**config.mk**
```make
export PLATFORM = ihp-sg13g2
export DESIGN_NAME = alu_v2_core
export DESIGN_NICKNAME = d
export VERILOG_FILES = /design/src/rtl/alu_v2_pkg.sv /design/src/rtl/alu_v2_mul.sv /design/src/rtl/alu_v2_core.sv
export SDC_FILE = /design/constraint.sdc
export NUM_CORES = 1
export LEC_CHECK = 0
export ABC_AREA = 1
export BUFFER_PORTS_ARGS = -buffer_cell sg13g2_buf_2
export CAP_MARGIN = 20
export CORE_UTILIZATION = 60
export CTS_BUF_LIST = sg13g2_buf_4 sg13g2_buf_8 sg13g2_buf_16
export DETAILED_ROUTE_END_ITERATION = 12
export PLACE_DENSITY = 0.86
export SYNTH_ARGS = -nofsm -noshare
export SYNTH_HDL_FRONTEND = slang
export SYNTH_SLANG_ARGS = --single-unit
```
**constraint.sdc**
```tcl
create_clock -name CLK -period 3.8 [get_ports CLK]
set_clock_uncertainty 0.15 [all_clocks]
set_input_delay 0.38 -clock CLK [delete_from_list [all_inputs] [get_ports CLK]]
set_output_delay 0.38 -clock CLK [all_outputs]
set_load 0.03 [all_outputs]
```
**src/rtl/alu_v2_pkg.sv**
```systemverilog
// Shared types for the second-generation ALU core: command codes, FSM states, flag bundle.
// Latency: n/a (types and pure functions only).
// Backpressure: n/a.
package alu_v2_pkg;

    typedef enum logic [3:0] {
        A_ADD     = 4'd0,
        A_SUB     = 4'd1,
        A_ADD_CIN = 4'd2,
        A_SUB_CIN = 4'd3,
        A_INC_A   = 4'd4,
        A_DEC_A   = 4'd5,
        A_INC_B   = 4'd6,
        A_DEC_B   = 4'd7,
        A_CMP     = 4'd8,
        A_MUL_INC = 4'd9,
        A_MUL_SHL = 4'd10
    } arith_cmd_e;

    typedef enum logic [3:0] {
        L_AND     = 4'd0,
        L_NAND    = 4'd1,
        L_OR      = 4'd2,
        L_NOR     = 4'd3,
        L_XOR     = 4'd4,
        L_XNOR    = 4'd5,
        L_NOT_A   = 4'd6,
        L_NOT_B   = 4'd7,
        L_SHR1_A  = 4'd8,
        L_SHL1_A  = 4'd9,
        L_SHR1_B  = 4'd10,
        L_SHL1_B  = 4'd11,
        L_ROL_A_B = 4'd12,
        L_ROR_A_B = 4'd13
    } logic_cmd_e;

    typedef enum logic [1:0] {
        IDLE    = 2'd0,
        WAIT_OP = 2'd1,
        MUL     = 2'd2
    } state_t;

    // Flag bundle in output order; one field per status pin.
    typedef struct packed {
        logic cout;
        logic oflow;
        logic err;
        logic g;
        logic e;
        logic l;
    } flags_t;

    // True when the command consumes only OPA.
    function automatic logic a_only(input logic mode, input logic [3:0] cmd);
        if (mode) return (cmd == A_INC_A) || (cmd == A_DEC_A);
        else      return (cmd == L_NOT_A) || (cmd == L_SHR1_A) || (cmd == L_SHL1_A);
    endfunction

    // True when the command consumes only OPB.
    function automatic logic b_only(input logic mode, input logic [3:0] cmd);
        if (mode) return (cmd == A_INC_B) || (cmd == A_DEC_B);
        else      return (cmd == L_NOT_B) || (cmd == L_SHR1_B) || (cmd == L_SHL1_B);
    endfunction

    // Undefined codes fall through to "needs both", so they wait like any two-operand op.
    function automatic logic needs_a(input logic mode, input logic [3:0] cmd);
        return !b_only(mode, cmd);
    endfunction

    function automatic logic needs_b(input logic mode, input logic [3:0] cmd);
        return !a_only(mode, cmd);
    endfunction

endpackage

```
**src/rtl/alu_v2_mul.sv**
```systemverilog
// Pipelined multiplier: MUL_LAT-1 register stages; the core's result register is the final stage.
// Latency: MUL_LAT-1 cycles to out_vld (combinational pass-through when MUL_LAT=1).
// Backpressure: none; ce low freezes every stage, RST clears all stages.
module alu_v2_mul #(
    parameter int DW      = 8,
    parameter int MUL_LAT = 3
) (
    input  logic              CLK,
    input  logic              RST,
    input  logic              ce,
    input  logic              in_vld,
    input  logic [DW:0]       op_a,
    input  logic [DW:0]       op_b,
    output logic              out_vld,
    output logic [2*DW-1:0]   out_prod
);

    logic [2*DW-1:0] prod;

    // Product is kept modulo 2^(2*DW) to match the result width.
    assign prod = (2*DW)'(op_a) * (2*DW)'(op_b);

    generate
        if (MUL_LAT == 1) begin : g_comb
            assign out_vld  = in_vld;
            assign out_prod = prod;
        end else begin : g_pipe
            localparam int ST = MUL_LAT - 1;
            logic [2*DW-1:0] prod_q [ST];
            logic [ST-1:0]   vld_q;

            // Shift product and valid token down the pipe while enabled.
            always_ff @(posedge CLK) begin
                if (RST) begin
                    vld_q <= '0;
                    for (int i = 0; i < ST; i++) prod_q[i] <= '0;
                end else if (ce) begin
                    vld_q[0]  <= in_vld;
                    prod_q[0] <= prod;
                    for (int i = 1; i < ST; i++) begin
                        vld_q[i]  <= vld_q[i-1];
                        prod_q[i] <= prod_q[i-1];
                    end
                end
            end

            assign out_vld  = vld_q[ST-1];
            assign out_prod = prod_q[ST-1];
        end
    endgenerate

endmodule

```
**src/rtl/alu_v2_core.sv**
```systemverilog
// ALU core with split-operand capture, operand timeout and pipelined multiply.
// Latency: 1 cycle single ops, MUL_LAT cycles multiply, +1 per CE-low cycle.
// Backpressure: none; inputs other than the missing INP_VALID bit are ignored while BUSY.
module alu_v2_core
    import alu_v2_pkg::*;
#(
    parameter int DW      = 8,
    parameter int CW      = 4,
    parameter int MUL_LAT = 3,
    parameter int TIMEOUT = 16
) (
    input  logic              CLK,
    input  logic              RST,
    input  logic              CE,
    input  logic              MODE,
    input  logic [CW-1:0]     CMD,
    input  logic [1:0]        INP_VALID,
    input  logic [DW-1:0]     OPA,
    input  logic [DW-1:0]     OPB,
    input  logic              CIN,
    output logic [2*DW-1:0]   RES,
    output logic              COUT,
    output logic              OFLOW,
    output logic              ERR,
    output logic              G,
    output logic              E,
    output logic              L,
    output logic              RES_VALID,
    output logic              BUSY
);

    localparam int LG       = $clog2(DW);
    localparam int CNT_W    = $clog2(TIMEOUT + 1);
    localparam bit MUL_PIPE = (MUL_LAT > 1);

    state_t          state;
    logic [CNT_W-1:0] cnt;
    logic            mode_q;
    logic [CW-1:0]   cmd_q;
    logic [DW-1:0]   opnd_q;
    logic            have_a_q;
    flags_t          fl_q;

    logic            eff_mode;
    logic [CW-1:0]   eff_cmd;
    logic [DW-1:0]   eff_a, eff_b;
    logic [3:0]      cmd_lo;
    logic            cmd_hi;

    logic [DW:0]     add_s, addc_s, sub_d, subc_d, inc_a, dec_a, inc_b, dec_b;
    logic [2*DW-1:0] rol_w, ror_w;
    logic            rot_err;
    logic [DW-1:0]   lres;
    logic [2*DW-1:0] alu_res;
    flags_t          alu_fl;

    logic            is_mul, need_a, need_b;
    logic [DW:0]     mul_a, mul_b;
    logic            mul_vld;
    logic [2*DW-1:0] mul_prod;

    logic            idle_in, have_req, arrive, launch, go_mul;
    logic            op_err, to_wait, tmo, mul_done, fire;
    logic [2*DW-1:0] sel_res;
    flags_t          sel_fl;

    // While waiting, command and the held operand come from the latch; the arriving one from the bus.
    always_comb begin
        eff_mode = MODE;
        eff_cmd  = CMD;
        eff_a    = OPA;
        eff_b    = OPB;
        if (state == WAIT_OP) begin
            eff_mode = mode_q;
            eff_cmd  = cmd_q;
            if (have_a_q) eff_a = opnd_q;
            else          eff_b = opnd_q;
        end
    end

    assign cmd_lo  = eff_cmd[3:0];
    assign cmd_hi  = |(eff_cmd >> 4);

    assign add_s   = {1'b0, eff_a} + {1'b0, eff_b};
    assign addc_s  = add_s + (DW+1)'(CIN);
    assign sub_d   = {1'b0, eff_a} - {1'b0, eff_b};
    assign subc_d  = sub_d - (DW+1)'(CIN);
    assign inc_a   = {1'b0, eff_a} + (DW+1)'(1);
    assign dec_a   = {1'b0, eff_a} - (DW+1)'(1);
    assign inc_b   = {1'b0, eff_b} + (DW+1)'(1);
    assign dec_b   = {1'b0, eff_b} - (DW+1)'(1);
    assign rol_w   = {eff_a, eff_a} << eff_b[LG-1:0];
    assign ror_w   = {eff_a, eff_a} >> eff_b[LG-1:0];
    assign rot_err = |(eff_b >> LG);

    // Single-cycle datapath: result and only the flags this command produces.
    always_comb begin
        alu_res = '0;
        alu_fl  = '0;
        lres    = '0;
        if (cmd_hi) begin
            alu_fl.err = 1'b1;
        end else if (eff_mode) begin
            case (cmd_lo)
                A_ADD:     begin alu_res = (2*DW)'(add_s);  alu_fl.cout = add_s[DW];  end
                A_ADD_CIN: begin alu_res = (2*DW)'(addc_s); alu_fl.cout = addc_s[DW]; end
                A_INC_A:   begin alu_res = (2*DW)'(inc_a);  alu_fl.cout = inc_a[DW];  end
                A_INC_B:   begin alu_res = (2*DW)'(inc_b);  alu_fl.cout = inc_b[DW];  end
                A_SUB:     begin alu_res = (2*DW)'(sub_d[DW-1:0]);  alu_fl.oflow = sub_d[DW];  end
                A_SUB_CIN: begin alu_res = (2*DW)'(subc_d[DW-1:0]); alu_fl.oflow = subc_d[DW]; end
                A_DEC_A:   begin alu_res = (2*DW)'(dec_a[DW-1:0]);  alu_fl.oflow = dec_a[DW];  end
                A_DEC_B:   begin alu_res = (2*DW)'(dec_b[DW-1:0]);  alu_fl.oflow = dec_b[DW];  end
                A_CMP: begin
                    alu_fl.g = (eff_a > eff_b);
                    alu_fl.e = (eff_a == eff_b);
                    alu_fl.l = (eff_a < eff_b);
                end
                A_MUL_INC, A_MUL_SHL: ;
                default:   alu_fl.err = 1'b1;
            endcase
        end else begin
            case (cmd_lo)
                L_AND:     lres = eff_a & eff_b;
                L_NAND:    lres = ~(eff_a & eff_b);
                L_OR:      lres = eff_a | eff_b;
                L_NOR:     lres = ~(eff_a | eff_b);
                L_XOR:     lres = eff_a ^ eff_b;
                L_XNOR:    lres = ~(eff_a ^ eff_b);
                L_NOT_A:   lres = ~eff_a;
                L_NOT_B:   lres = ~eff_b;
                L_SHR1_A:  lres = eff_a >> 1;
                L_SHL1_A:  lres = eff_a << 1;
                L_SHR1_B:  lres = eff_b >> 1;
                L_SHL1_B:  lres = eff_b << 1;
                L_ROL_A_B: begin lres = rol_w[2*DW-1:DW]; alu_fl.err = rot_err; end
                L_ROR_A_B: begin lres = ror_w[DW-1:0];    alu_fl.err = rot_err; end
                default:   alu_fl.err = 1'b1;
            endcase
            alu_res = (2*DW)'(lres);
        end
    end

    assign is_mul = eff_mode && !cmd_hi && ((cmd_lo == A_MUL_INC) || (cmd_lo == A_MUL_SHL));
    assign need_a = cmd_hi || needs_a(eff_mode, cmd_lo);
    assign need_b = cmd_hi || needs_b(eff_mode, cmd_lo);
    assign mul_a  = (cmd_lo == A_MUL_INC) ? inc_a : {eff_a, 1'b0};
    assign mul_b  = (cmd_lo == A_MUL_INC) ? inc_b : {1'b0, eff_b};

    alu_v2_mul #(.DW(DW), .MUL_LAT(MUL_LAT)) u_mul (
        .CLK      (CLK),
        .RST      (RST),
        .ce       (CE),
        .in_vld   (launch && is_mul),
        .op_a     (mul_a),
        .op_b     (mul_b),
        .out_vld  (mul_vld),
        .out_prod (mul_prod)
    );

    // Control decode for the current cycle.
    assign idle_in  = (state == IDLE) && (INP_VALID != 2'b00);
    assign have_req = (!need_a || INP_VALID[0]) && (!need_b || INP_VALID[1]);
    assign arrive   = have_a_q ? INP_VALID[1] : INP_VALID[0];
    assign launch   = (idle_in && have_req) || ((state == WAIT_OP) && arrive);
    assign go_mul   = launch && is_mul && MUL_PIPE;
    assign op_err   = idle_in && !have_req && !(need_a && need_b);
    assign to_wait  = idle_in && !have_req && need_a && need_b;
    assign tmo      = (state == WAIT_OP) && !arrive && (cnt == CNT_W'(TIMEOUT - 1));
    assign mul_done = (state == MUL) && mul_vld;
    assign fire     = (launch && !go_mul) || op_err || tmo || mul_done;

    // Pick what the output registers capture on a completing cycle.
    always_comb begin
        sel_res = alu_res;
        sel_fl  = alu_fl;
        if (op_err || tmo) begin
            sel_res    = '0;
            sel_fl     = '0;
            sel_fl.err = 1'b1;
        end else if (mul_done || is_mul) begin
            sel_res = mul_prod;
            sel_fl  = '0;
        end
    end

    // FSM plus registered outputs; CE low holds everything including RES_VALID.
    always_ff @(posedge CLK) begin
        if (RST) begin
            state     <= IDLE;
            cnt       <= '0;
            mode_q    <= 1'b0;
            cmd_q     <= '0;
            opnd_q    <= '0;
            have_a_q  <= 1'b0;
            RES       <= '0;
            fl_q      <= '0;
            RES_VALID <= 1'b0;
        end else if (CE) begin
            RES_VALID <= fire;
            if (fire) begin
                RES  <= sel_res;
                fl_q <= sel_fl;
            end
            case (state)
                IDLE: begin
                    if (to_wait) begin
                        state    <= WAIT_OP;
                        cnt      <= '0;
                        mode_q   <= eff_mode;
                        cmd_q    <= eff_cmd;
                        have_a_q <= INP_VALID[0];
                        opnd_q   <= INP_VALID[0] ? OPA : OPB;
                    end else if (go_mul) begin
                        state <= MUL;
                    end
                end
                WAIT_OP: begin
                    if (go_mul)              state <= MUL;
                    else if (launch || tmo)  state <= IDLE;
                    else                     cnt   <= cnt + CNT_W'(1);
                end
                MUL: begin
                    if (mul_done) state <= IDLE;
                end
                default: state <= IDLE;
            endcase
        end
    end

    assign COUT  = fl_q.cout;
    assign OFLOW = fl_q.oflow;
    assign ERR   = fl_q.err;
    assign G     = fl_q.g;
    assign E     = fl_q.e;
    assign L     = fl_q.l;
    assign BUSY  = (state != IDLE);

endmodule
```
# After elaboration in Yosys (flattened, before gate mapping)
# Memories as Yosys holds them, arrays and structs flattened.
# Index checks and enable logic that the tools add are counted.
dict set report classes {
  shifts 2
  order_cmp 2
  n_mul 1
  n_eq_ne 23
  n_addsub 9
  n_reduce_logical 50
  mux 44
  bitwise 10
}
# cell n
set ops {}
lappend ops {{8-bit one-hot mux with 14 select lines} 1}
lappend ops {{9-bit one-hot mux with 8 select lines} 1}
lappend ops {{16-bit two-way mux} 4}
lappend ops {{8-bit two-way mux} 5}
lappend ops {{8-bit NOT} 5}
lappend ops {{9-bit two-way mux} 3}
lappend ops {{4-bit == test, second input constant} 6}
lappend ops {{8-bit by 1-bit adder with 9-bit output, second input constant} 2}
lappend ops {{8-bit by 1-bit subtractor with 9-bit output, second input constant} 2}
lappend ops {{4-bit by 3-bit == test with 1-bit output, second input constant} 4}
lappend ops {{1-bit logical OR} 16}
lappend ops {{9-bit by 9-bit multiplier with 16-bit output} 1}
lappend ops {{16-bit by 3-bit left shift with 16-bit output} 1}
lappend ops {{16-bit by 3-bit >> shifter with 8-bit output} 1}
lappend ops {{1-bit logical AND} 15}
lappend ops {{5-bit two-way mux} 3}
lappend ops {{2-bit two-way mux} 6}
lappend ops {{6-bit two-way mux} 2}
lappend ops {{12-bit OR reduction} 1}
lappend ops {{1-bit two-way mux} 11}
lappend ops {{11-bit OR reduction} 1}
lappend ops {{5-bit one-hot mux with 2 select lines} 1}
lappend ops {{8-bit by 8-bit adder with 9-bit output} 1}
lappend ops {{9-bit by 1-bit adder with 9-bit output} 1}
lappend ops {{33 further kinds} 47}
dict set report totals {
  n_memories 1
  mem_bits_rw 32
  reg_bits 46
  input_bits 27
  out_inout_bits 24
  word_cells 157
}
# memory words word_bits rd rd_clocked_by_memory_dff wr line
set mem_list {}
lappend mem_list {u_mul.g_pipe.prod_q 2 16 2 0 2 alu_v2_mul.sv:29} ;# logic [2*DW-1:0] prod_q [ST];

# Depth between registers and ports, before layout
dict set report logic_depth {
  word_depth 17
  depth_mapped 45
  depth_no_buf 43
}

# Modules after synthesis
# A second synthesis with hierarchy kept.
dict set report hier_totals {
  hier_cells 1641
  area_unflattened_um2 17790.8
}
# module seq_area_each_um2 cells_each instances area_per_inst_um2
set by_module_without_submodules {}
lappend by_module_without_submodules {alu_v2_core 2155.5 963 1 10152.4}
lappend by_module_without_submodules {alu_v2_mul 1665.6 678 1 7638.4}

# Worst setup path before layout
# No wires, ideal clock.
dict set report synth_path {
  path_type {reg2reg}
  startpoint {register state[0]}
  endpoint {memory u_mul.g_pipe.prod_q[0][15] (netlist name)}
  path_slack_ps 412
  period_less_slack_ps 3388
  setup_ps 117
  path_stages_with_launch 41
  arrival_ps 3121
  cell_sequence {dfrbpq_1 > inv_2 > nor2_2 > buf_8 > nand2b_1 > o21ai_1 > buf_4 > nand2_2 > nor2_2 > buf_8 > buf_8 > nand2_1 > o21ai_1 > buf_8 > nand4_1 > nand3_1 > nand2_1 > nand3_1 > (+5 left out) > xnor2_1 > nor2_2 > a21oi_2 > o21ai_1 > nand2_2 > nand2_2 > nand2_2 > nand2_2 > nand2_2 > nand3_1 > nand3_1 > nand2_2 > nand3_1 > nand2_2 > nand2_1 > nand2_1 > nand3_1 > nand2_1}
}
# element line
set synth_rtl {}
lappend synth_rtl {{from (decl)} alu_v2_core.sv:36} ;# state_t state;
lappend synth_rtl {{from (signal assigned)} alu_v2_core.sv:189} ;# state <= IDLE;
lappend synth_rtl {{from (signal assigned)} alu_v2_core.sv:207} ;# state <= WAIT_OP;
lappend synth_rtl {{from (signal assigned)} alu_v2_core.sv:214} ;# state <= MUL;
lappend synth_rtl {{to (decl)} alu_v2_mul.sv:29}

==> results.env <==
AREA_GROWTH_PCT=16.74
MAXIMUM_BUFFER_DEPTH_OF_THE_CLOCK_TREE=2
CTS_BUFFERS=17
GP_CONGESTION=0.6218
SETUP_TNS_NS=-0.1453
CP_ENDPOINT_KIND='register'
VIOLATIONS='fanout limit, setup timing'
HP-CLASS='input port to register'
LEADING_CELL_TYPES_IN_THE_LAYOUT_FILL_AND_TAPS_EXCLUDED='338 x sg13g2_nand2_1, 205 x sg13g2_buf_1, 194 x sg13g2_inv_1'
FMAXACHIEVABLE_MHz=257.7
SYNTHESIS.YOSYS.WARNINGS=1
TIMING.CRITICAL_PATH.MAX_DELAY_FAMILY='simple AND/OR/NAND/NOR gates'
FIRST_GLOBAL_VIAS=10984
INTPOWER_W=0.002843
FINALNONFILLERCELLS=1941
GLOBAL_ROUTER_S_OVERALL_RESOURCE_USAGE_PCT=13.90
REPORT.FINAL.HOLD_VIOL_COUNT=0
FLOORPLAN.DIE_AREA_SQ_MM=0.04190
MAPPED_AVG_CELL_AREA_SQ_UM=10.52
POWER_DENSITY_mW_PER_MM2=234.6
NUMCLOCKSINKS=78
DETAILEDROUTE.FIRSTPASSITERATIONCOUNT=7
P_COMB_SHARE_PCT=52.9
NUMBER_OF_DISTINCT_LIBRARY_CELL_VARIANTS_IN_THE_GATE_LEVEL_NETLIST_AFTER_SYNTHESIS=33
WORST_IR_DROP_ON_VDD_uV=7187
ROUTED_WIRELENGTH_UM=45460
DRT_DRC_VIOLATIONS_LEFT=0
POWER.SHARE.SWITCHING_PCT=39.90
DIE_H_UM=204.7
POSTLAYOUTCELLAREA_SQ_MM=0.02017
TIMING.FINAL.CRIT_SHARE_PCT=102.1
TAP_CELLS=0
STARTPOINT_TYPE='register'
SYNTH.YOSYS.SEQ_AREA_SHARE_PCT=22.12
VIA_COUNT=12275
FIN_HOLD_WS_NS=0.1265
NUMBER_OF_MAX_FANOUT_VIOLATIONS_IN_THE_FINAL_REPORT=1
CLKSLEWWORSTSETUPHOLDPATHS_NS=0.03
DOMINANTREGCELLSYNTH='sg13g2_dfrbpq_1'
MOSTFREQUENTLAYOUTCELL='sg13g2_nand2_1'
CTS_ROOT_BUFFER='sg13g2_buf_8'
DIE_X_UM=204.7
NETLIST.TOP_CELL.BY_AREA='sg13g2_dfrbpq_1'
FINAL_SLEW_VIOLATIONS=0
CAP_VIOL_MAX_COUNT=0
INSERTION_DELAY_NS=0.30
P_LEAK_nW=599.0
DP_CELLS=1828
MIN_PERIOD_NS=3.880
INITIALDRTVIOLATIONCOUNT=1274
SETUP.WORST_PATH.CLASS='register to register'
WORST_SLEW_MARGIN_REL_PCT=80.59
WL_PER_CELL_UM=23.42
FP.COREAREA_SQ_MM=0.02810
CRITPATHMOSTFREQUENTCELL='sg13g2_nand2_2'
PLACE.PORT_BUFFERS=50
DP_SLACK_NS=-0.07780
POST-DP-HPWL_UM=35020
CLOCK_SHARE_OF_POWER_PCT=19.3
FLOORPLAN.ROWS=44
ANTENNA_FOUND_INITIAL=0
PLACED_STANDARD_CELL_AREA_SQ_MM=0.01849
FINALSETUPVIOLCOUNT=4
YOSYS_REGISTER_BITS=78
POWER.SHARE.SEQUENTIAL_PCT=27.8
OUTCOME='complete, but fails checks'
ARRIVAL_NS=3.92
WIRE_LENGTH_OF_THE_FIRST_GLOBAL_ROUTING_PASS_UM=68950
INITIAL_CORE_UTIL_PCT=61.48
SWITCHING_POWER_TOTAL_W=0.001888
WORSTMARGINPINSLEW_NS=0.4868
NETS=1968
CP.REQUIRED_NS=3.84
SYNTH_TOP_AREA_SHARE_PCT=22.12
CP_SLOWEST_CELL='sg13g2_o21ai_1'
DIODES=0
CTS-HOLD-FIX-BUFFERS=0
VIA_PER_INST=6.324
GRT_START_MAX_NET_PINS=17
SYNTH_CELLS=1643
CP.BUFFERS_INVERTERS=4
CTS_TREE='built'
DRTANTENNAVIOLNETS=0
CRIT_PATH_MAX_INCR_DELAY_NS=0.23
SYNTH.TOP_CELLS.BY_AREA='sg13g2_dfrbpq_1 22%, sg13g2_nand2_1 15%, sg13g2_o21ai_1 9.3%, sg13g2_nor2_1 7.8%, sg13g2_inv_1 6.2%'
GRT.OVERFLOW.TOTAL=0
RSZ0062_AT_GRT='yes'
TIMING.CRITICAL_PATH.FANOUT_MAX=6
POST_SYNTH_INSTANCE_AREA_SQ_MM=0.01728
FINAL_LAYOUT_SIZE_SUFFIX_GT1_SHARE_PCT=10.36
FIN_WS_NS=-0.08025
HTREE_LEVELS=4
PIN_COUNT=51
[power by group through the flow]
stage	clock network, W	registers (W)	logic [W]
after detailed placement	0	0.00132	0.00225
after global routing	0.000954	0.00132	0.00274
after floorplan	0	0.00133	0.00177
after global placement	0	0.00132	0.00217
final	0.000912	0.00131	0.00250
after CTS	0.000920	0.00131	0.00231
[cell usage after synthesis (14+ instances only)]
library cell	instances
sg13g2_buf_1	42
sg13g2_nand4_1	20
sg13g2_nor2b_1	21
sg13g2_nand3_1	115
sg13g2_inv_1	196
sg13g2_a22oi_1	30
sg13g2_dfrbpq_1	78
sg13g2_buf_2	15
sg13g2_nand2b_1	44
sg13g2_o21ai_1	178
sg13g2_a21oi_1	107
sg13g2_xor2_1	29
sg13g2_a221oi_1	14
sg13g2_nand2_1	356
sg13g2_and2_1	15
sg13g2_nand2_2	41
sg13g2_xnor2_1	56
sg13g2_nor2_1	186
[registers in the layout, indices dropped and copies added (netlist names), 2 cells and up]
register and flops:
u_mul.g_pipe.prod_q 32, RES 16, opnd_q 8, cnt 5, cmd_q 4, state 2, u_mul.g_pipe.vld_q 2
[repair_timing]
item | CTS | global route
setup buffers | 35 | 60
pin swaps | 25 | 64
endpoints found under the hold margin | 0 | 0
endpoints found under the setup margin | 4 | 6
resized for setup | 13 | 33
gates cloned | 0 | 0
[worst register-to-register path, delay by kind of cell, from the launching register on]
| kind | cells | stage delay, ns |
|---|---|---|
| simple gates | 21 | 1.85 |
| xor+xnor | 6 | 0.93 |
| buf+inv | 4 | 0.38 |
| compound gates | 1 | 0.23 |
| flops | 1 | 0.20 |
[layout make-up]
type                       instances  area [sq um]
sequential                        78          3825
inverter                         212          1201
clock inverter                     2         10.89
multi-input combinational       1278         11580
tie                               78         566.1
fill                            1430          7933
clock buffer                      17         749.3
timing repair buffer             276          2237
[final timing paths]
| path | start | to | slack (ns) | cells after the start |
|---|---|---|---|---|
| max | state[1] | u_mul.g_pipe.prod_q[0][15] | -0.08 | 32 |
| min | RST | COUT | 0.13 | 2 |
| max reg2reg | state[1] | u_mul.g_pipe.prod_q[0][15] | -0.08 | 32 |
| min reg2reg | u_mul.g_pipe.prod_q[0][6] | u_mul.g_pipe.prod_q[0][6] | 0.14 | 2 |
[kinds of logic after synthesis]
logic type,count (synthesis),synth area share (%)
DFF,78,22.12
xor gates and xnor gates,85,7.142
and+or+nand+nor,850,40.16
AOI/OAI and AO/OA,343,19.10
buffers and inverters,286,11.44
other,1,0.04201
[stage by stage]
stage | total power, W | utilization [%]
floorplan | 0.003091 | -
global placement | 0.003489 | 65.79
detailed placement | 0.003574 | 65.79
CTS | 0.004541 | 69.75
global route | 0.005016 | 71.77
finish | 0.004731 | 71.77
[per-layer routing]
layer / GRT usage, % / vias up / routed length, um / share of wire, %
Metal5: 0.3680 / - / 649 / 1.4
Metal4: 1.487 / 88 / 6027 / 13
Metal3: 20.28 / 934 / 18360 / 40
Metal2: 35.25 / 5357 / 20420 / 45
Metal1: - / 5896 / - / -
(Power assumes the default switching activity.)
